## src/rtl/seq_checker_01246.sv

```systemverilog
// seq_checker_01246: lock-and-track checker for the 0,1,2,4,6 sequence counter.
// It acquires lock after LOCK_CNT consecutive correct samples and then counts
// mismatches (saturating) and 6->0 wraps (modulo 2^CNT_W) while locked.
// Optional feature macro: SEQ_CHK_STICKY_EN makes err_flag sticky until clear.
module seq_checker_01246 #(
    parameter int CNT_W    = 8,
    parameter int LOCK_CNT = 3
) (
    input  logic             clk,
    input  logic             reset,
    input  logic             en,
    input  logic [2:0]       counter_in,
    input  logic             clear,
    output logic             locked,
    output logic [2:0]       expected,
    output logic             err_pulse,
    output logic             err_flag,
    output logic [CNT_W-1:0] err_count,
    output logic [CNT_W-1:0] wrap_count
);

    localparam logic [1:0] S_SEARCH  = 2'd0;
    localparam logic [1:0] S_LOCKING = 2'd1;
    localparam logic [1:0] S_LOCKED  = 2'd2;

    localparam logic [3:0]       LOCK_TGT = 4'(LOCK_CNT);
    localparam logic             LOCK_NOW = (LOCK_CNT == 1);
    localparam logic [CNT_W-1:0] CNT_ONE  = CNT_W'(1);
    localparam logic [CNT_W-1:0] CNT_MAX  = {CNT_W{1'b1}};

    logic [1:0] state;
    logic [2:0] match_cnt;
    logic       sample_match;
    logic       lock_err;
    logic       lock_wrap;
    logic       lock_reached;

    // Successor of a legal sequence value; illegal inputs map to 0 (never used).
    function automatic logic [2:0] succ(input logic [2:0] v);
        logic [2:0] r;
        case (v)
            3'd0:    r = 3'd1;
            3'd1:    r = 3'd2;
            3'd2:    r = 3'd4;
            3'd4:    r = 3'd6;
            default: r = 3'd0;
        endcase
        return r;
    endfunction

    // Only 0,1,2,4,6 are produced by the upstream counter.
    function automatic logic is_legal(input logic [2:0] v);
        return (v == 3'd0) || (v == 3'd1) || (v == 3'd2) ||
               (v == 3'd4) || (v == 3'd6);
    endfunction

    assign sample_match = (counter_in == expected);
    assign lock_err     = en && (state == S_LOCKED) && !sample_match;
    assign lock_wrap    = en && (state == S_LOCKED) && sample_match &&
                          (counter_in == 3'd0);
    assign lock_reached = (({1'b0, match_cnt} + 4'd1) >= LOCK_TGT);

    // Acquisition FSM: seed, confirm LOCK_CNT samples, then track until a mismatch.
    always_ff @(posedge clk or posedge reset) begin
        if (reset) begin
            state     <= S_SEARCH;
            match_cnt <= 3'd0;
            expected  <= 3'd0;
            locked    <= 1'b0;
        end else if (en) begin
            case (state)
                S_SEARCH: begin
                    if (is_legal(counter_in)) begin
                        expected  <= succ(counter_in);
                        match_cnt <= 3'd1;
                        state     <= LOCK_NOW ? S_LOCKED : S_LOCKING;
                        locked    <= LOCK_NOW;
                    end
                end
                S_LOCKING: begin
                    if (sample_match) begin
                        expected  <= succ(counter_in);
                        match_cnt <= match_cnt + 3'd1;
                        if (lock_reached) begin
                            state  <= S_LOCKED;
                            locked <= 1'b1;
                        end
                    end else if (is_legal(counter_in)) begin
                        // Restart confirmation from this sample.
                        expected  <= succ(counter_in);
                        match_cnt <= 3'd1;
                    end else begin
                        match_cnt <= 3'd0;
                        state     <= S_SEARCH;
                    end
                end
                S_LOCKED: begin
                    if (sample_match) begin
                        expected <= succ(counter_in);
                    end else begin
                        // The offending sample is not trusted as a new seed.
                        match_cnt <= 3'd0;
                        locked    <= 1'b0;
                        state     <= S_SEARCH;
                    end
                end
                default: begin
                    match_cnt <= 3'd0;
                    locked    <= 1'b0;
                    state     <= S_SEARCH;
                end
            endcase
        end
    end

    // Statistics counters; clear wins over a same-edge increment.
    always_ff @(posedge clk or posedge reset) begin
        if (reset) begin
            err_count  <= '0;
            wrap_count <= '0;
        end else if (clear) begin
            err_count  <= '0;
            wrap_count <= '0;
        end else begin
            if (lock_err && (err_count != CNT_MAX)) begin
                err_count <= err_count + CNT_ONE;
            end
            if (lock_wrap) begin
                wrap_count <= wrap_count + CNT_ONE;
            end
        end
    end

    // Error pulse and flag; the flag either mirrors the pulse or latches it.
    always_ff @(posedge clk or posedge reset) begin
        if (reset) begin
            err_pulse <= 1'b0;
            err_flag  <= 1'b0;
        end else begin
            err_pulse <= lock_err;
`ifdef SEQ_CHK_STICKY_EN
            if (lock_err) begin
                err_flag <= 1'b1;
            end else if (clear) begin
                err_flag <= 1'b0;
            end
`else
            err_flag <= lock_err;
`endif
        end
    end

endmodule

```

## config.mk

```make
export PLATFORM = ihp-sg13g2
export DESIGN_NAME = seq_checker_01246
export DESIGN_NICKNAME = d
export VERILOG_FILES = /design/src/rtl/seq_checker_01246.sv
export SDC_FILE = /design/constraint.sdc
export NUM_CORES = 1
export LEC_CHECK = 0
export BUFFER_PORTS_ARGS = -buffer_cell sg13g2_buf_2
export CAP_MARGIN = 40
export CORE_MARGIN = 20
export CORE_UTILIZATION = 30
export DETAILED_ROUTE_END_ITERATION = 8
export HOLD_SLACK_MARGIN = 0.1
export PLACE_DENSITY = 0.51
export REMOVE_ABC_BUFFERS = 1
export SYNTH_ARGS = -nofsm -noshare
export SYNTH_HDL_FRONTEND = slang
export SYNTH_SLANG_ARGS = --single-unit
```

## constraint.sdc

```tcl
create_clock -name clk -period 1.5 [get_ports clk]
set_input_delay 0.375 -clock clk [delete_from_list [all_inputs] [get_ports clk]]
set_output_delay 0.375 -clock clk [all_outputs]
set_load 0.02 [all_outputs]
```

# Word level (Yosys, flattened, before mapping)
# Index checks and enable logic that the tools add are counted.
# totals
reg_bits,26
input_bits,7
out_inout_bits,22
wordCells,71
# op_classes
n_addsub,4
magnitude_cmp,1
n_eq_ne,15
n_mux,25
n_reduce_logical,19
# ops
operator,n
$mux W8,4
$mux W3,6
$pmux W3 S3,2
$add A8 B1 Y8 const B,2
$pmux W3 S4,1
$mux W2,5
$ne A2 B2 Y1 const B,5
$reduce_and A5 Y1,2
$ne A8 B8 Y1 const B,1
$eq A3 B3 Y1 const B,2
$ne A3 B3 Y1 const B,2
$pmux W2 S3,1
$reduce_and A3 Y1,2
$logic_and A1 B1 Y1,5
$mux W1,5
$add A3 B1 Y4 const B,1
$ge A4 B2 Y1 const B,1
$logic_or A1 B1 Y1,4
$reduce_bool A2 Y1,2
$add A3 B1 Y3 const B,1
$eq A3 B1 Y1 const B,1
$eq A3 B2 Y1 const B,1
$eq A3 B3 Y1,1
$logic_not A3 Y1,1
other kinds (6),6

# Logic depth before layout (Yosys ltp)
# Gate-level depths: netlist (run 1).
# depth
word_depth,8
depth_mapped,7

# Worst setup path after synthesis (run 1)
# Ideal clock, no wire load.
# synth_timing
path_type,input port to flip-flop
start,input port counter_in[0]
end,register err_count[3]
setup_time_ps,122
t_arrival_ps,1227
path_slack_ps,152
path_stages,7
path_cell_list,buf_16 > xnor2_1 > and3_1 > buf_1 > nor3_2 > and4_1 > mux2_1
# synth_between
elab_chain_cells,5
# synth_rtl
element,line,source
from (decl),12,"input logic [2:0] counter_in,"
$eq A3 B3 Y1,57,assign sample_match = (counter_in == expected);
$logic_not A1 Y1,58,assign lock_err = en && (state == S_LOCKED) && !sample_match;
$logic_and A1 B1 Y1,58,
$logic_and A1 B1 Y1,125,if (lock_err && (err_count != CNT_MAX)) begin
$reduce_bool A2 Y1 (no line),--,
to (signal assigned),126,err_count <= err_count + CNT_ONE;
to (decl),18,"output logic [CNT_W-1:0] err_count,"
# Every way passes these cells.
# A chain may end at the register's enable or synchronous reset.

# Worst setup path in the final report (run 1)
# layout_timing
start,register err_count[0]
end,register err_count[3]
# layout_between
elab_chain_cells,3
word_cells_on_any_way,6
cone_classes,add/sub (1); eq/ne (1); mux (2); reduce/logical (2)
# layout_rtl
element,line
$add A8 B1 Y8 or $ne A8 B8 Y1 (tied branches),"126, 125"
$mux W8 or $logic_and A1 B1 Y1 (tied branches),125
$mux W8 or $reduce_bool A2 Y1 (tied branches),--
# Parallel ways exist; a longest one is shown, timed or not. The select of a mux whose other input is x is not followed.

==> results of run 1 <==
==> stage by stage <==
step / instance area [µm²] / instances / util, % / worst slack, ps
finish: 3208 / 228 / 34.84 / 236.0
global route: 3208 / 228 / 34.84 / 118.9
CTS: 3208 / 228 / 34.84 / 249.6
detailed placement: 3124 / 221 / 33.93 / 46.54
global placement: 3124 / 221 / 33.93 / 85.00
floorplan: 2732 / 174 / - / 33.41
==> layout make-up <==
type,count,area (µm²)
Timing Repair Buffer,47,391.9
Clock buffer,5,72.58
Fill cell,626,6000
Sequential cell,26,1274
Clock inverter,2,10.89
Inverter,11,59.88
Multi-Input combinational cell,137,1399
==> synthesized netlist by cell type, types with 2 or more instances <==
cell,number,area [µm²]
dfrbpq_1,26,1274
nor2_1,22,159.7
a21oi_1,14,127.0
o21ai_1,14,127.0
nand2_1,13,94.35
xnor2_1,12,174.2
inv_1,11,59.88
nand3_1,9,81.65
nor3_1,7,63.50
nor4_1,6,65.32
nand2b_1,5,45.36
nor2b_1,5,45.36
a21o_1,4,50.80
buf_1,4,29.03
mux2_1,4,72.58
xor2_1,4,58.06
a22oi_1,3,32.55
and2_1,2,18.14
and4_1,2,29.03
buf_4,2,29.03
nor4_2,2,43.55
==> logic make-up (layout without fill, tap and decap cells) <==
family / after synthesis / after routing / synth area share (%)
buffers and inverters: 20 / 65 / 6.831
AO/OA/AOI/OAI: 36 / 36 / 12.27
flip-flops: 26 / 26 / 44.40
AND/OR/NAND/NOR: 81 / 81 / 25.87
XOR/XNOR: 16 / 16 / 8.096
multiplexers: 4 / 4 / 2.530
==> worst max-delay path, stage by stage, from the launching register on <==
cell      delay, ps
dfrbpq_1        250
nand4_1         250
nor3_1          330
nor3_2           90
and4_1          110
mux2_1          130
==> how the worst max path moves through the flow <==
stage | from | end | slack (ps) | depth (start not counted)
after floorplan | counter_in[0] | wrap_count[7] | 30 | 5
final | err_count[0] | err_count[3] | 240 | 5
after detailed placement | counter_in[0] | wrap_count[0] | 50 | 8
after global routing | err_count[0] | err_count[3] | 120 | 5
after global placement | counter_in[0] | wrap_count[0] | 90 | 8
after CTS | err_count[0] | err_count[3] | 250 | 5
==> flip-flops by register name, summed over array words and instances, names as in the netlist <==
signal,flops
err_count,8
err_flag,1
expected,3
locked,1
match_cnt,3
state,2
wrap_count,8
==> metal layers <==
metal | up-vias | part of all wire (%) | wire (µm)
Metal1 | 733 | - | -
Metal2 | 565 | 57 | 2964
Metal3 | 22 | 41 | 2169
Metal4 | 0 | 1.9 | 102
Metal5 | - | 0 | 0
==> where the power goes <==
| part | internal [µW] | switching [µW] |
|---|---|---|
| Clock | 127 | 150 |
| Sequential | 996 | 47.2 |
| Combinational | 105 | 138 |
==> metrics.txt, run 1 <==
crit path kind=reg2reg; Worst Path Required=1580 ps; fin. max-slew vios=0; status=finished, final reports clean; Worst-Skew Late Latency=190 ps; # clock sinks=26; CTS H-tree lvls=2; synth warn=1; IO Count=29; antenna cells=0; RR Endpoint=err_count[3]; Startpoint Class=flip-flop; WHS Path Cells=2; setup tns final=0 ps; 1st-pass router iterations=4; FMAX=791.1 MHz; ANT nets after route=0; commonest non-fill, non-tap cell in the layout=buf_2; first-pass GRT wire length=8668 µm; Setup Viol. Count Final=0; VDD IR max=2.925 mV; Port Buf Inserts=28; nets=235; min cycle time layout=1264 ps; total number of vias=1,320; Post-CTS Setup Bufs=0; worst hold path type=reg2reg; DIE AREA=18,980 µm²; Initial Util=31.15%; Resize count post-CTS=0; drt drc=0; CP endpoint kind=flip-flop; FF+latch count, synth=26; initial antenna violation count=0; RR Startpoint=err_count[0]; Final Skew=2.974 ps; Leak=0.3812 µW; Hold Path Origin=locked; Reg2Reg Depth=5; Slew Limit Headroom=87.50%; Metal3 Usage GRT=5.923%; Final Hold Viols=0; Die Y=137.8 µm; max-fanout violation count=0; Hold EP=locked; vias in the first global route=1,407; Post-Route WL=5236 µm; main flop type after synthesis=dfrbpq_1; Via density=5.789; max-cap violation count=0; Post-Syn Area=2869 µm²; drt initial violations=103; Gate Count Post-Synth=183; CTS tree=built; DP Wirelength=4143 µm; share of cells above drive strength 1=17.11%; final cycle utilization of the critical path=84.27%; Total Power=1564 µW; CP max FO=6; row cnt=25; routing usage on Metal2=10.37%; leading cell types in the layout, fill and taps excluded=buf_2, dfrbpq_1, nor2_1, buf_1; Reg clk slew, reported paths=50 ps; core footprint=9208 µm²; pin count of the biggest net entering global routing=9; Hold Slack=289.5 ps; Num CTS Buffers=5; well-tap cell count=0; die span in x=137.8 µm; syn avg cell area=15.68 µm²; Yosys cell types=33; RSZ-0062 raised after global routing=no; Pwr Density=487.5 nW/µm²; Arr. time, crit path=1340 ps; clk root buf=buf_4; clock buffer depth=2; R2R setup slack=240 ps; fraction of the yosys area taken by sequential cells=44.40%; Slew @ Worst Pin=313.4 ps; total gr overflow=0; grt Metal4 use=0%; GR Util All Layers=3.936%; Layout area overhead=11.83%; CTS Hold Buffers Added=0; Routed WL per cell=22.96 µm; Final Wtd Congestion=0.4945; GR peak layer=Metal2
Power figures use the tool's default switching activity.
==> run 2: changes to the inputs <==
--- a/config.mk
+++ b/config.mk
@@ -5,6 +5,7 @@
 export SDC_FILE = /design/constraint.sdc
 export NUM_CORES = 1
 export LEC_CHECK = 0
+export ABC_AREA = 1
 export BUFFER_PORTS_ARGS = -buffer_cell sg13g2_buf_2
 export CAP_MARGIN = 40
 export CORE_MARGIN = 20
==> constraint.sdc (replaced) <==
create_clock -name clk -period 1.19 [get_ports clk]
set_input_delay 0.2975 -clock clk [delete_from_list [all_inputs] [get_ports clk]]
set_output_delay 0.2975 -clock clk [all_outputs]
set_load 0.02 [all_outputs]
==> run 2 against run 1 <==
Non-clock buffer count rose by 22. Clock power up 27%. Clock skew rose by 1.5 ps. Die area shrank 6.7%. Highest routed layer unchanged.
==> metrics.txt, run 2 <==
Port Buf Inserts=28 (unchanged); top-area cell type share of the netlist area=48.99% (+4.6 points); clock buffer depth=2 (unchanged); FF+latch count, synth=26 (unchanged); min cycle time layout=1087 ps (-177.4 ps); pre-CTS WS=-29.58 ps (-76.12 ps); well-tap cell count=0 (unchanged); FMAX=920.3 MHz (+16%); largest registers=err_count (8), wrap_count (8); fin area=3244 µm² (+1.1%); internal power=1668 µW (+36%); die span in x=133.1 µm (-3.4%); Pwr Density=676.6 nW/µm² (+39%); CP max FO=8 (+2); critical-path cell list=xnor2_1 > nand2_1 > nor2_2 > buf_1 > a21oi_2 > buf_1 > o21ai_1; DP Wirelength=4032 µm (-2.7%); Slew Limit Headroom=92.70% (+5.2 points); largest family of logic cells by synthesized area=simple AND/OR/NAND/NOR gates; max-cap violation count=0 (unchanged); IO Count=29 (unchanged); area leader, netlist=dfrbpq_1; fraction of power consumed by sequential logic=62.8% (-3.9 points); Num CTS Buffers=5 (unchanged); R2R setup slack=100 ps (-130 ps); antenna cells=0 (unchanged); fillcell total=540 (-14%); syn avg cell area=13.98 µm² (-11%); leading cell types in the layout, fill and taps excluded=buf_1, nand2_1, buf_2, inv_1, dfrbpq_1; main flop type after synthesis=dfrbpq_1; switching part of the total=24.01% (+2.6 points); Routed WL per cell=19.82 µm (-14%); PnR worst setup slack=103.4 ps (-132.6 ps); pin count of the biggest net entering global routing=9 (unchanged); WP buf/inv=2 (+2); Total Power=2195 µW (+40%); synth cell count leaders=nand2_1, dfrbpq_1, inv_1, nand3_1, nor2_1; synth warn=1 (unchanged); dpl cell area=3126 µm² (about the same); Via density=5.371 (-7.2%); setup tns final=0 ps (unchanged); Most common cell on crit path=buf_1; Die Y=133.1 µm (-3.4%); Metal3 wire length=2422 µm (+12%); top-count cell post-synth=nand2_1; post-synthesis xor/xnor area fraction=3.350% (-4.7 points); fin. max-slew vios=0 (unchanged); Post-Route WL=5133 µm (-2.0%); total number of vias=1,391 (+5.4%); Clock Power Share=16.1% (-1.6 points); nets=266 (+13%); VDD IR max=4.748 mV (+62%); CP peak stage delay=210 ps (-120 ps); DIE AREA=17,710 µm² (-6.7%); post-synthesis compound-gate area fraction=8.583% (-3.7 points); Gate Count Post-Synth=186 (+1.6%); CP top delay family=buffers and inverters; GR Util All Layers=4.281% (+0.34 points); Yosys cell types=20 (-39%); max-fanout violation count=0 (unchanged); drt drc=0 (unchanged); worst hold path type=in2reg; status=finished, final reports clean; Hold Slack=273.4 ps (-16.03 ps); total gr overflow=0 (unchanged); Slew @ Worst Pin=183.1 ps (-130.3 ps); Post-Syn Area=2600 µm² (-9.4%); Final Skew=4.437 ps (+1.463 ps); 1st-pass router iterations=4 (unchanged); Arr. time, crit path=1160 ps (-180 ps); CP endpoint kind=flip-flop; # clock sinks=26 (unchanged); multiplexer share of the synthesized area=0% (-2.5 points); Final Wtd Congestion=0.4884 (-1.2%); crit path kind=reg2reg; vias in the first global route=1,530 (+8.7%); Psw=527.0 µW (+57%); Layout area overhead=24.77%; fraction of the yosys area taken by sequential cells=48.99% (+4.6 points); row cnt=23 (-8.0%); CTS H-tree lvls=2 (unchanged); Setup Viol. Count Final=0 (unchanged); largest cells by area after synthesis=dfrbpq_1, nand2_1, nand3_1, inv_1, a21oi_1; ANT nets after route=0 (unchanged); CTS tree=built; Worst Path Required=1260 ps (-320 ps); Leak=0.3066 µW (-20%); commonest non-fill, non-tap cell in the layout=buf_1; wire length on Metal4=102 µm (unchanged); clk root buf=buf_4; Final Hold Viols=0 (unchanged); initial antenna violation count=0 (unchanged); core footprint=8054 µm² (-13%); Startpoint Class=flip-flop; Comb pwr share=21.1% (+5.6 points); Reg clk slew, reported paths=50 ps (about the same); CP max stage cell=dfrbpq_1; fraction of the mapped netlist area in simple logic gates=33.01% (+7.1 points); share of cells above drive strength 1=19.31% (+2.2 points); Worst-Skew Late Latency=200 ps (about the same); final cycle utilization of the critical path=91.31% (+7.0 points); Initial Util=32.28% (+1.1 points); first-pass GRT wire length=8553 µm (-1.3%); routed length on Metal2=2607 µm (-12%); drt initial violations=57 (-45%)
## run 2: cell types whose count changed after synthesis, sizes merged, moves of 5 or more
cell   previous run  this run
nand3             9        19
buf               9         3
xnor2            12         4
nor4              8         1
inv              11        25
o21ai            14         9
nand2            14        37
## run 2: final timing paths
| path | start | endpoint | depth (start not counted) |
|---|---|---|---|
| min | clear | wrap_count[4] | 2 |
| min in group asynchronous | reset | state[1] | 2 |
| max | expected[2] | match_cnt[2] | 7 |
| max in group asynchronous | reset | match_cnt[1] | 3 |
| max reg2reg | expected[2] | match_cnt[2] | 7 |
| min reg2reg | locked | locked | 2 |
## run 2: cell type report
type                    count  area, µm²  area share [%]
flip-flops and latches     26       1276           39.32
multi-input cells         132       1187           36.58
repair buffers             69      562.5           17.34
inverters                  25      136.1           4.195
clock buffers               5      72.58           2.237
clock inverters             2      10.89          0.3356
## run 2: timing repair
action / 4_1_cts / 5_1_grt
endpoints found under the setup margin: 0 / 6
hold buffers: 0 / 0
setup buffers: 0 / 2
gates resized for setup: 0 / 5
## run 2: cells by family (layout without fill, tap and decap cells)
family          Yosys count  in the layout
flops                    26             26
xor+xnor                  6              6
buf+inv                  28            101
compound gates           24             24
simple gates            102            102
## run 2: layer usage
| layer | vias to the layer above | GRT usage [%] | part of all wire (%) |
|---|---|---|---|
| Metal3 | 15 | 7.173 | 47 |
| Metal5 | - | 0 | 0 |
| Metal1 | 771 | - | - |
| Metal2 | 605 | 10.32 | 51 |
| Metal4 | 0 | 0 | 2.0 |
## run 2: stage by stage
step                cells  utilization (%)
floorplan             183                -
global placement      250            38.82
detailed placement    250            38.82
CTS                   257            39.85
global route          259            40.28
finish                259            40.28
## run 2: power groups by stage
stage	Sequential [µW]	Combinational (µW)	Clock (µW)
floorplan	1410	253	0
global placement	1390	454	0
detailed placement	1400	451	0
CTS	1380	455	369
global route	1390	528	400
finish	1380	463	353
